### config.mk
export PLATFORM = ihp-sg13g2
export DESIGN_NAME = histo_serial_rx
export DESIGN_NICKNAME = d
export VERILOG_FILES = /design/src/rtl/histo_pkg.sv /design/src/rtl/histo_rx_bit_timer.sv /design/src/rtl/histo_serial_rx.sv
export SDC_FILE = /design/constraint.sdc
export NUM_CORES = 1
export LEC_CHECK = 0
export ABC_AREA = 1
export BUFFER_PORTS_ARGS = -buffer_cell sg13g2_buf_2
export CORE_MARGIN = 30
export CORE_UTILIZATION = 58
export CTS_CLUSTER_DIAMETER = 120
export DETAILED_ROUTE_END_ITERATION = 8
export GPL_TIMING_DRIVEN = 1
export PLACE_DENSITY_LB_ADDON = 0.12
export SKIP_LAST_GASP = 1
export SYNTH_ARGS = -nofsm -noshare
export SYNTH_HDL_FRONTEND = slang
export SYNTH_HIERARCHICAL = 1
export SYNTH_SLANG_ARGS = --single-unit
### constraint.sdc
create_clock -name clk_i -period 3.1 [get_ports clk_i]
set_clock_uncertainty 0.1 [all_clocks]
set_input_delay 0.465 -clock clk_i [delete_from_list [all_inputs] [get_ports clk_i]]
set_output_delay 0.465 -clock clk_i [all_outputs]
set_load 0.02 [all_outputs]
### src/rtl/histo_pkg.sv
// Shared constants and receiver state type for the serial histogram link.
// Used by the histogram, its serializer and histo_serial_rx.
package histo_pkg;

    localparam int unsigned HISTO_DATA_W   = 24;
    localparam int unsigned HISTO_BIN_W    = 10;
    localparam int unsigned HISTO_NUM_BINS = 1024;

    typedef enum logic [2:0] {
        IDLE,
        START,
        DATA,
        STOP,
        WAIT_HI
    } rx_state_e;

endpackage

### src/rtl/histo_rx_bit_timer.sv
// Bit-period counter for histo_serial_rx.
// Gives a mid-bit strobe and a full-bit strobe; clearing restarts the period.
module histo_rx_bit_timer #(
    parameter int unsigned CLKS_PER_BIT = 8
) (
    input  logic clk_i,
    input  logic rst_i,
    input  logic clr_i,
    output logic mid_tick_c,
    output logic full_tick_c
);

    localparam int unsigned CNT_W = (CLKS_PER_BIT > 1) ? $clog2(CLKS_PER_BIT) : 1;

    logic [CNT_W-1:0] cnt_q;

    assign mid_tick_c  = (cnt_q == CNT_W'(CLKS_PER_BIT/2 - 1));
    assign full_tick_c = (cnt_q == CNT_W'(CLKS_PER_BIT - 1));

    always_ff @(posedge clk_i or posedge rst_i) begin
        if (rst_i) begin
            cnt_q <= '0;
        end else if (clr_i || full_tick_c) begin
            cnt_q <= '0;
        end else begin
            cnt_q <= cnt_q + CNT_W'(1);
        end
    end

endmodule

### src/rtl/histo_serial_rx.sv
// Serial histogram receiver: rebuilds bin/count words from the start/stop framed stream.
// Optional HISTO_SERIAL_RX_SUM_EN adds sum_o, the per-frame total of received counts.
module histo_serial_rx
    import histo_pkg::*;
#(
    parameter int unsigned CLKS_PER_BIT = 8,
    parameter int unsigned DATA_W       = HISTO_DATA_W,
    parameter int unsigned BIN_W        = HISTO_BIN_W,
    parameter int unsigned NUM_BINS     = HISTO_NUM_BINS,
    parameter int unsigned GAP_CLKS     = 4096
) (
    input  logic              clk_i,
    input  logic              rst_i,
    input  logic              serial_i,
    output logic [DATA_W-1:0] word_o,
    output logic [BIN_W-1:0]  bin_o,
    output logic              word_vld_o,
    output logic              frame_done_o,
    output logic              stop_err_o,
    output logic              sync_lost_o,
`ifdef HISTO_SERIAL_RX_SUM_EN
    output logic [DATA_W+BIN_W-1:0] sum_o,
`endif
    output logic              busy_o
);

    localparam int unsigned BC_W  = $clog2(DATA_W + 1);
    localparam int unsigned GAP_W = $clog2(GAP_CLKS + 1);

    rx_state_e         state_q, state_nxt;
    logic [1:0]        sync_q;
    logic              rx_bit;
    logic [BIN_W-1:0]  bin_q, bin_nxt;
    logic [BC_W-1:0]   bit_cnt_q, bit_cnt_nxt;
    logic [DATA_W-1:0] shift_q, shift_nxt;
    logic [GAP_W-1:0]  gap_q, gap_nxt;
    logic              word_vld_nxt, frame_done_nxt, stop_err_nxt, sync_lost_nxt;
    logic              timer_clr_c, mid_tick_c, full_tick_c;
    logic              last_bin_c;

    assign rx_bit     = sync_q[1];
    assign last_bin_c = (bin_q == BIN_W'(NUM_BINS - 1));

    histo_rx_bit_timer #(
        .CLKS_PER_BIT (CLKS_PER_BIT)
    ) u_bit_timer (
        .clk_i       (clk_i),
        .rst_i       (rst_i),
        .clr_i       (timer_clr_c),
        .mid_tick_c  (mid_tick_c),
        .full_tick_c (full_tick_c)
    );

    // Next-state, datapath and strobe decode.
    always_comb begin
        state_nxt      = state_q;
        bin_nxt        = bin_q;
        bit_cnt_nxt    = bit_cnt_q;
        shift_nxt      = shift_q;
        gap_nxt        = '0;
        word_vld_nxt   = 1'b0;
        frame_done_nxt = 1'b0;
        stop_err_nxt   = 1'b0;
        sync_lost_nxt  = 1'b0;
        timer_clr_c    = 1'b0;

        case (state_q)
            IDLE: begin
                timer_clr_c = 1'b1;
                bit_cnt_nxt = '0;
                if (!rx_bit) begin
                    state_nxt = START;
                end else if (gap_q != GAP_W'(GAP_CLKS)) begin
                    gap_nxt = gap_q + GAP_W'(1);
                    if (gap_q == GAP_W'(GAP_CLKS - 1) && bin_q != '0) begin
                        sync_lost_nxt = 1'b1;
                        bin_nxt       = '0;
                    end
                end else begin
                    gap_nxt = gap_q;
                end
            end
            START: begin
                if (mid_tick_c) begin
                    // Re-anchor the bit timer to mid-start so data samples land mid-bit.
                    timer_clr_c = 1'b1;
                    state_nxt   = rx_bit ? IDLE : DATA;
                end
            end
            DATA: begin
                if (full_tick_c) begin
                    shift_nxt   = {rx_bit, shift_q[DATA_W-1:1]};
                    bit_cnt_nxt = bit_cnt_q + BC_W'(1);
                    if (bit_cnt_q == BC_W'(DATA_W - 1)) begin
                        state_nxt = STOP;
                    end
                end
            end
            STOP: begin
                if (full_tick_c) begin
                    if (rx_bit) begin
                        word_vld_nxt   = 1'b1;
                        frame_done_nxt = last_bin_c;
                        bin_nxt        = last_bin_c ? '0 : bin_q + BIN_W'(1);
                        state_nxt      = IDLE;
                    end else begin
                        stop_err_nxt = 1'b1;
                        state_nxt    = WAIT_HI;
                    end
                end
            end
            WAIT_HI: begin
                if (rx_bit) begin
                    state_nxt = IDLE;
                end
            end
            default: state_nxt = IDLE;
        endcase
    end

    always_ff @(posedge clk_i or posedge rst_i) begin
        if (rst_i) begin
            sync_q       <= 2'b11;
            state_q      <= IDLE;
            bin_q        <= '0;
            bit_cnt_q    <= '0;
            shift_q      <= '0;
            gap_q        <= '0;
            word_o       <= '0;
            bin_o        <= '0;
            word_vld_o   <= 1'b0;
            frame_done_o <= 1'b0;
            stop_err_o   <= 1'b0;
            sync_lost_o  <= 1'b0;
            busy_o       <= 1'b0;
        end else begin
            sync_q       <= {sync_q[0], serial_i};
            state_q      <= state_nxt;
            bin_q        <= bin_nxt;
            bit_cnt_q    <= bit_cnt_nxt;
            shift_q      <= shift_nxt;
            gap_q        <= gap_nxt;
            word_vld_o   <= word_vld_nxt;
            frame_done_o <= frame_done_nxt;
            stop_err_o   <= stop_err_nxt;
            sync_lost_o  <= sync_lost_nxt;
            busy_o       <= (state_nxt != IDLE);
            if (word_vld_nxt) begin
                word_o <= shift_q;
                bin_o  <= bin_q;
            end
        end
    end

`ifdef HISTO_SERIAL_RX_SUM_EN
    localparam int unsigned SUM_W = DATA_W + BIN_W;

    logic [SUM_W-1:0] acc_q;
    logic [SUM_W-1:0] acc_add_c;

    // Bin 0 starts a fresh frame total.
    assign acc_add_c = ((bin_q == '0) ? '0 : acc_q) + SUM_W'(shift_q);

    always_ff @(posedge clk_i or posedge rst_i) begin
        if (rst_i) begin
            acc_q <= '0;
            sum_o <= '0;
        end else if (sync_lost_nxt) begin
            acc_q <= '0;
        end else if (word_vld_nxt) begin
            acc_q <= acc_add_c;
            if (frame_done_nxt) begin
                sum_o <= acc_add_c;
            end
        end
    end
`endif

endmodule

Word-level counts from Yosys, hierarchy flattened

Cells that the tools add are included.

Shifts and indexed selects: 0
Reduce and logical (&&, ||, !) cells: 10
Div/mod/pow operators: 0
$mul: 0
Magnitude comparators: 0
Bitwise operators: 0
Multiplexer cells: 37
Equality and inequality tests: 17
$add $sub $neg: 4

Operators with widths:

| kind                  | number |
|---|---|
| $mux 10               | 6 |
| $mux 13               | 3 |
| $mux 3                | 8 |
| $pmux 10 s2           | 1 |
| $pmux 3 s5            | 1 |
| $mux 1                | 14 |
| $add 13x1->13 const B | 1 |
| $eq 13x12->1 const B  | 1 |
| $ne 13x13->1 const B  | 1 |
| $add 10x1->10 const B | 1 |
| $eq 10x10->1 const B  | 1 |
| $pmux 5 s2            | 1 |
| $reduce_bool 10->1    | 1 |
| $eq 3x2->1 const B    | 3 |
| $ne 2x2->1 const B    | 4 |
| $eq 3x3->1 const B    | 2 |
| $reduce_and 6->1      | 1 |
| $add 5x1->5 const B   | 1 |
| $eq 5x5->1 const B    | 1 |
| $mux 5                | 1 |
| $ne 2x1->1 const B    | 2 |
| $reduce_and 2->1      | 2 |
| $reduce_bool 2->1     | 2 |
| $add 3x1->3 const B   | 1 |
| 8 further kinds       | 8 |

ROM bits: 0
Flip-flop bits (word level): 99
Memories: 0
Bits of input ports: 3
Latch bits: 0
Memory bits (writable): 0

Logic depth before layout (Yosys ltp)

Gate-level depths: netlist (run 1).

Depth after elaboration: 6
Mapped depth: 11
Mapped depth without buffers: 11

Cells and area by module

The synthesis (run 1) kept the hierarchy.

By module, submodules not included:

| module             | cells an instance | area each (µm²) | sequential area each (µm²) | times used |
|---|---|---|---|---|
| histo_serial_rx    | 428               | 7362.8          | 4702.9                     | 1 |
| histo_rx_bit_timer | 15                | 250.4           | 147.0                      | 1 |

Worst setup path after synthesis (run 1)

OpenSTA, ideal clock, no wires.

Path type: register -> register
Start: register gap_q[0]
End: register bin_q[0]
Data arrival time: 1.062 ns
Path buffers: 1
Cell stages (with the launch flop): 10
Required time: 2.881 ns
Library setup time: 0.119 ns
Path slack: 1.819 ns
Path through: dfrbpq_1 > nand2_2 > nor2b_2 > nand3_1 > nor2_2 > nand3_1 > nand2_1 > nand2_2 > buf_8 > a21o_1

Cells in the longest elaborated chain, start to end: 4
Elaborated cells on any way between the ends: 6

RTL lines:

| what                           | RTL line               | RTL |
|---|---|---|
| start: declaration             | histo_serial_rx.sv:36  | `logic [GAP_W-1:0] gap_q, gap_nxt;` |
| start signal: assignment       | histo_serial_rx.sv:142 | `gap_q <= gap_nxt;` |
| $eq 13x12->1                   | histo_serial_rx.sv:75  | `if (gap_q == GAP_W'(GAP_CLKS - 1) && bin_q != '0) begin` |
| $logic_and 1x1->1              | histo_serial_rx.sv:75  |  |
| $ne 2x2->1 (no line)           | -                      |  |
| $reduce_and 6->1 (no line) (*) | -                      |  |
| end signal: assignment         | histo_serial_rx.sv:139 | `bin_q <= bin_nxt;` |
| end: declaration               | histo_serial_rx.sv:33  | `logic [BIN_W-1:0] bin_q, bin_nxt;` |

Every way passes the cells marked *; elsewhere a longest branch is shown, timed or not.
A chain may end at the register's enable or synchronous reset.

Worst setup path after layout (run 1)

Start: register u_bit_timer.cnt_q[0]
End: register shift_q[4]

Cells in the longest elaborated chain, start to end: 2

RTL lines:

| what                       | RTL line                 | RTL |
|---|---|---|
| start: declaration         | histo_rx_bit_timer.sv:15 | `logic [CNT_W-1:0] cnt_q;` |
| start signal: assignment   | histo_rx_bit_timer.sv:26 | `cnt_q <= cnt_q + CNT_W'(1);` |
| $eq 3x3->1                 | histo_rx_bit_timer.sv:18 | `assign full_tick_c = (cnt_q == CNT_W'(CLKS_PER_BIT - 1));` |
| named net full_tick_c      | histo_serial_rx.sv:38    | `logic timer_clr_c, mid_tick_c, full_tick_c;` |
| $reduce_and 2->1 (no line) | -                        |  |
| end signal: assignment     | histo_serial_rx.sv:141   | `shift_q <= shift_nxt;` |
| end: declaration           | histo_serial_rx.sv:35    | `logic [DATA_W-1:0] shift_q, shift_nxt;` |

The timed path passes the listed nets, and every way through them passes these cells.

==> results of run 1 <==
[registers in the layout, indices dropped and copies added, names as in the netlist]
signal	flops
bin_o	10
bin_q	10
bit_cnt_q	5
busy_o	1
frame_done_o	1
gap_q	13
shift_q	24
state_q	3
stop_err_o	1
sync_lost_o	1
sync_q	2
u_bit_timer/cnt_q	3
word_o	24
word_vld_o	1
[per-layer routing]
metal   wire length (um)  global-route usage, %  vias up
Metal1                 -                      -     1681
Metal2              6408                  13.62     1384
Metal3              5192                  8.712       35
Metal4               143                      0        0
Metal5                 0                      0        -
[how the worst min path moves through the flow]
stage | start | endpoint | slack, ns | cells after the start
after global placement | sync_q[0] | sync_q[1] | 0.09 | 0
after detailed placement | sync_q[0] | sync_q[1] | 0.09 | 0
after global routing | sync_q[0] | sync_q[1] | 0.10 | 0
after CTS | sync_q[0] | sync_q[1] | 0.1 | 0
final | sync_q[0] | sync_q[1] | 0.09 | 0
after floorplan | sync_q[0] | sync_q[1] | 0.08 | 0
[layout by cell type, fill, tap and decap left out, types with 2 or more instances in the layout]
master     n
dfrbpq_1  99
inv_1     76
nor2_1    64
nand2_1   58
a21oi_1   42
buf_2     41
buf_1     37
o21ai_1   33
nor3_1    21
nand3_1   17
buf_8     16
nand4_1    4
nand2_2    3
nor3_2     3
nor4_1     3
nor2b_1    3
nor2b_2    2
nor2_2     2
inv_2      2
a21o_1     2
nand2b_1   2
[area by class of cell]
| type | instances | area, um2 | share of cell area, % |
|---|---|---|---|
| clock buffers | 17 | 391.9 | 4.566 |
| clock inverters | 13 | 70.76 | 0.8243 |
| flip-flops and latches | 99 | 4850 | 56.50 |
| multi-input cells | 265 | 2273 | 26.48 |
| repair buffers | 78 | 640.5 | 7.461 |
| inverters | 65 | 357.4 | 4.164 |
[power breakdown]
group | total [mW] | internal, mW | switching [mW]
registers | 2.12 | 2.04 | 0.0771
clock network | 0.708 | 0.402 | 0.305
logic | 0.521 | 0.198 | 0.323
total | 3.35 | 2.64 | 0.705
[metrics by stage]
stage	total power [mW]	area (um2)	instances	utilization, %	hold slack, ns
after floorplan	2.458	7613	443	-	0.08358
after global placement	2.659	8121	507	62.69	0.08542
after detailed placement	2.678	8121	507	62.69	0.08532
after CTS	3.385	8584	537	66.26	0.09750
after global routing	3.497	8584	537	66.26	0.1027
final	3.346	8584	537	66.26	0.09381
[worst max-delay path: cells and delay by family (launching register included)]
kind / cells / cell delay, ns
AOI/OAI and AO/OA: 1 / 0.04
DFF: 1 / 0.22
buffers and inverters: 6 / 0.84
and+or+nand+nor: 3 / 0.42
[cell families (layout without fill, tap and decap cells)]
family | after synthesis | in the layout | synth area share [%]
muxes | 1 | 1 | 0.2383
AOI/OAI and AO/OA | 77 | 77 | 9.271
DFF | 99 | 99 | 63.70
and+or+nand+nor | 186 | 186 | 20.16
xor gates and xnor gates | 1 | 1 | 0.1907
buffers and inverters | 79 | 173 | 6.435
==> impl_metrics.py, run 1 <==
metrics = {
    "clocking": {
        "cts_buffers": 17,
        "ctsResizeCount": 0,
        "cts_htree_levels": 4,
        "cts_tree": "built",
        "cts_setup_buffers": 0,
        "clock-sinks": 99,
        "ctsLongestPathBuffers": 2,
        "clk_latency_ns": 0.34,
        "hold_buffers": 0,
        "cts-root-buf": "buf_4",
        "clkTransAtPathRegs_ns": 0.04,
    },
    "timing": {
        "maxSlewHeadroom_pct": 88.99,
        "max_clock_freq_mhz": 571.7,
        "rsz0062_at_grt": "no",
        "setup_tns_ns": 0,
        "finalSetupViolations": 0,
        "maxSlewViolCount": 0,
        "worst-slew-pin-transition_ns": 0.2760,
        "layout_min_cycle_time_ns": 1.749,
        "fin_crit_sh_pct": 56.42,
        "drv_fanout": 1,
        "fin_ws_ns": 1.351,
        "finalHoldViolations": 0,
    },
    "floorplanning": {
        "tapCellCount": 0,
        "rows": 30,
        "die_w_um": 174.6,
        "die_h_um": 174.6,
        "start_util_pct": 58.77,
        "die-area_mm2": 0.03047,
        "ios": 42,
        "core_area_mm2": 0.01295,
    },
    "routing": {
        "drc": 0,
        "dr.pass1.iters": 4,
        "ant_nets": 0,
        "num_vias": 3100,
        "viasPerCell": 5.773,
        "wl_um": 11740,
        "wire_per_inst_um": 21.87,
        "drtIter0Drc": 118,
    },
    "power_and_ir_drop": {
        "cellPowerDensity_mw_per_mm2": 389.8,
        "leakage_nw": 319.5,
        "max-vdd-ir-drop_uv": 4362,
    },
    "final_layout": {
        "antenna_cells": 0,
        "final_layout_size_suffix_gt1_share_pct": 13.22,
        "syn_to_final_growth_pct": 12.75,
        "layout.nets": 529,
        "fillCellCount": 617,
    },
    "critical_path": {
        "cp_slowest_cell": "nor2_1",
        "r2r_cells": 10,
        "path_cells": "nand3_1 -> inv_1 -> inv_1 -> nor2_1 -> buf_1 -> buf_1 -> buf_1 -> buf_1 -> nand2_1 -> o21ai_1",
        "crit_type": "flop to flop",
        "crit_path_frequent_cell": "buf_1",
        "ff2ff_setup_slack_ns": 1.35,
        "cp_slowest_stage_delay_ns": 0.23,
        "critPathCapture": "shift_q[4]",
        "r2r_end": "shift_q[4]",
        "crit_fanout": 8,
        "cp.required_ns": 3.21,
        "cp_data_arrival_time_ns": 1.86,
        "r2r_start": "u_bit_timer/cnt_q[0]",
        "worst_setup_path_end_kind": "flop",
        "start_kind": "flop",
        "startpoint": "u_bit_timer/cnt_q[0]",
    },
    "logic_synthesis": {
        "yosysTopAreaCellShare_pct": 63.70,
        "synth_area_per_cell_um2": 17.19,
        "synth_most_common_cell": "dfrbpq_1",
        "syn_nets": 446,
        "synth_top_flop_cell": "dfrbpq_1",
        "synth-seq-cells": 99,
        "syn_inst": 443,
        "netlist_area_mm2": 0.007613,
        "yosysSeqAreaShare_pct": 63.70,
        "synth_top_area_cell": "dfrbpq_1",
        "synth.top_cells.by_area": "dfrbpq_1 (64%), nor2_1 (6.1%), nand2_1 (5.5%), a21oi_1 (5.0%), inv_1 (4.5%)",
        "synthTopCellsByCount": "dfrbpq_1 (99), nor2_1 (64), inv_1 (63), nand2_1 (58), a21oi_1 (42)",
        "synth_warnings": 4,
        "synth_cell_types": 28,
    },
    "grt": {
        "grt_use_total_pct": 5.450,
        "antenna_found_initial": 0,
        "grt_overflow": 0,
        "grt_pass1_wl_um": 19410,
        "grt_max_degree": 17,
        "grt_pass1_vias": 3184,
    },
    "run_status": {
        "status": "complete, but fails checks",
        "violations": "fanout limit",
    },
    "placed_design": {
        "gp_routability_congestion": 0.5001,
        "hpwl_um": 9084,
        "port_buffers": 41,
        "place_ws_ns": 1.366,
    },
    "run": {
        "cap_violations": 0,
    },
    "worst_hold_path": {
        "hold_class": "flop to flop",
    },
}
(Power assumes the default switching activity.)
==> inputs of run 2 (changes only) <==
==> constraint.sdc (replaced) <==
create_clock -name clk_i -period 1.75 [get_ports clk_i]
set_clock_uncertainty 0.1 [all_clocks]
set_input_delay 0.2625 -clock clk_i [delete_from_list [all_inputs] [get_ports clk_i]]
set_output_delay 0.2625 -clock clk_i [all_outputs]
set_load 0.02 [all_outputs]
==> impl_metrics.py, run 2 (synthesis results as in run 1) <==
metrics = {
    "placed_design": {
        "dpl_cell_area_mm2": 0.008294,
        "gp_routability_congestion": 0.5091,
        "hpwl_um": 9364,
        "port_buffers": 41,
        "place_inst": 525,
    },
    "grt": {
        "grt_max_degree": 17,
        "grt_pass1_wl_um": 19710,
        "grt_pass1_vias": 3212,
        "grt_overflow": 0,
        "antenna_found_initial": 0,
        "grt_use_total_pct": 5.558,
    },
    "critical_path": {
        "cp_slowest_stage_delay_ns": 0.24,
        "r2r_end": "bin_q[1]",
        "critical_path_depth": 9,
        "critPathCapture": "bin_q[1]",
        "cp_slowest_cell": "nand3_1",
        "cp.required_ns": 1.86,
        "ff2ff_setup_slack_ns": 0.25,
        "start_kind": "flop",
        "cp.buffers_inverters": 1,
        "cp_top_family": "simple AND/OR/NAND/NOR gates",
        "r2r_start": "gap_q[0]",
        "crit_type": "flop to flop",
        "startpoint": "gap_q[0]",
        "worst_setup_path_end_kind": "flop",
        "r2r_cells": 9,
        "path_cells": "nand2_2 -> nor2b_2 -> nand3_1 -> nor2_2 -> nand3_1 -> nand2_1 -> nand2_2 -> buf_1 -> o21ai_1",
        "cp_data_arrival_time_ns": 1.61,
        "crit_fanout": 8,
    },
    "timing": {
        "worst-slew-pin-transition_ns": 0.2524,
        "drv_fanout": 1,
        "finalHoldViolations": 0,
        "maxSlewViolCount": 0,
        "rsz0062_at_grt": "no",
        "maxSlewHeadroom_pct": 89.93,
        "fin_crit_sh_pct": 85.97,
        "finalSetupViolations": 0,
        "max_clock_freq_mhz": 664.6,
        "layout_min_cycle_time_ns": 1.505,
        "setup_tns_ns": 0,
    },
    "routing": {
        "dr.pass1.iters": 4,
        "num_vias": 3216,
        "wl_metal3_um": 5472,
        "wire_per_inst_um": 21.74,
        "viasPerCell": 5.774,
        "drc": 0,
        "highest_layer": "Metal4",
        "wl_um": 12110,
        "wl_metal2_um": 6411,
        "metal4_length_um": 225,
        "drtIter0Drc": 124,
        "ant_nets": 0,
    },
    "clocking": {
        "clock-sinks": 99,
        "cts_buffers": 17,
        "clk_latency_ns": 0.34,
        "cts_htree_levels": 4,
        "cts_tree": "built",
        "cts-root-buf": "buf_4",
        "ctsLongestPathBuffers": 2,
        "ctsResizeCount": 0,
        "clkTransAtPathRegs_ns": 0.04,
    },
    "power_and_ir_drop": {
        "total_power_mw": 5.939,
        "leakage_nw": 304.4,
        "power_frac_clock_pct": 21.2,
        "max-vdd-ir-drop_uv": 5942,
        "p_seq_share_pct": 63.3,
        "switching_share_pct": 21.13,
        "cellPowerDensity_mw_per_mm2": 676.4,
        "p_int_mw": 4.683,
        "p_sw_mw": 1.255,
        "power_frac_comb_pct": 15.5,
    },
    "run": {
        "cap_violations": 0,
    },
    "final_layout": {
        "antenna_cells": 0,
        "final_cell_mix": "dfrbpq_1 (99), inv_1 (75), nor2_1 (64)",
        "layout.nets": 549,
        "syn_to_final_growth_pct": 15.32,
        "reg.largest.list": "shift_q: 24 flops, word_o: 24 flops, gap_q: 13 flops",
        "final_layout_size_suffix_gt1_share_pct": 14.00,
        "seq_area_mm2": 0.004850,
        "fillCellCount": 639,
        "final_common_cell": "dfrbpq_1",
        "post-route-util_pct": 67.77,
        "fin_cells": 557,
        "multiInputGateArea_mm2": 0.002273,
        "finish.instance_area_mm2": 0.008780,
    },
    "floorplanning": {
        "start_util_pct": 58.77,
        "die-area_mm2": 0.03047,
        "core_area_mm2": 0.01295,
        "die_h_um": 174.6,
        "tapCellCount": 0,
        "ios": 42,
        "rows": 30,
        "die_w_um": 174.6,
    },
    "run_status": {
        "violations": "fanout limit",
        "status": "complete, but fails checks",
    },
    "worst_hold_path": {
        "hold_class": "input port to asynchronous set/reset pin",
    },
}
[run 2: cell types whose count changed in the layout (fill, tap and decap cells not counted)]
cell           delta
buf_1            +13
buf_2             +4
buf_8             +2
dlygate4sd3_1     +1
inv_1             -1
inv_2             +1
[run 2: layer usage]
| metal | track usage [%] | up-vias |
|---|---|---|
| Metal1 | - | 1723 |
| Metal2 | 14.14 | 1450 |
| Metal3 | 8.690 | 43 |
| Metal4 | 0 | 0 |
| Metal5 | 0 | - |
[run 2: how the worst min path moves through the flow]
stage	from	endpoint	slack, ns	cells after the start
4_1_cts	rst_i	u_bit_timer/cnt_q[1]	0.07	2
5_1_grt	rst_i	u_bit_timer/cnt_q[2]	0.05	2
2_1_floorplan	sync_q[0]	sync_q[1]	0.08	0
3_3_place_gp	sync_q[0]	sync_q[1]	0.09	0
6_report	rst_i	u_bit_timer/cnt_q[2]	0.08	2
3_5_place_dp	sync_q[0]	sync_q[1]	0.09	0
[run 2: power groups by stage]
stage | Combinational, mW | Clock (mW) | Sequential [mW]
final | 0.921 | 1.26 | 3.76
after global routing | 1.04 | 1.37 | 3.79
after CTS | 0.951 | 1.29 | 3.76
after detailed placement | 0.945 | 0 | 3.79
after global placement | 0.927 | 0 | 3.78
after floorplan | 0.414 | 0 | 3.93
[run 2: worst reg2reg max path, stage by stage (launching register included)]
cell and delay [ns]:
dfrbpq_1 0.21, nand2_2 0.07, nor2b_2 0.08, nand3_1 0.24, nor2_2 0.13, nand3_1 0.13
nand2_1 0.09, nand2_2 0.07, buf_1 0.16, o21ai_1 0.12
[run 2: per-stage QoR]
stage	hold WS (ns)	worst slack [ns]
after floorplan	0.08358	0.3409
after global placement	0.08659	0.3005
after detailed placement	0.09228	0.1699
after CTS	0.06549	0.1528
after global routing	0.04871	0.05782
final	0.07896	0.2454
[run 2: final cells by class]
cell class | count | share of cell area (%)
timing repair buffer | 98 | 9.506
clock buffer | 17 | 4.464
inverter | 65 | 4.092
clock inverter | 13 | 0.8060
multi-input combinational | 265 | 25.89
sequential | 99 | 55.24
[run 2: what timing repair did]
item | CTS | global route
endpoints found under the hold margin | 1 | 0
endpoints found under the setup margin | 0 | 1
setup buffers | 0 | 1
hold buffers | 1 | 0
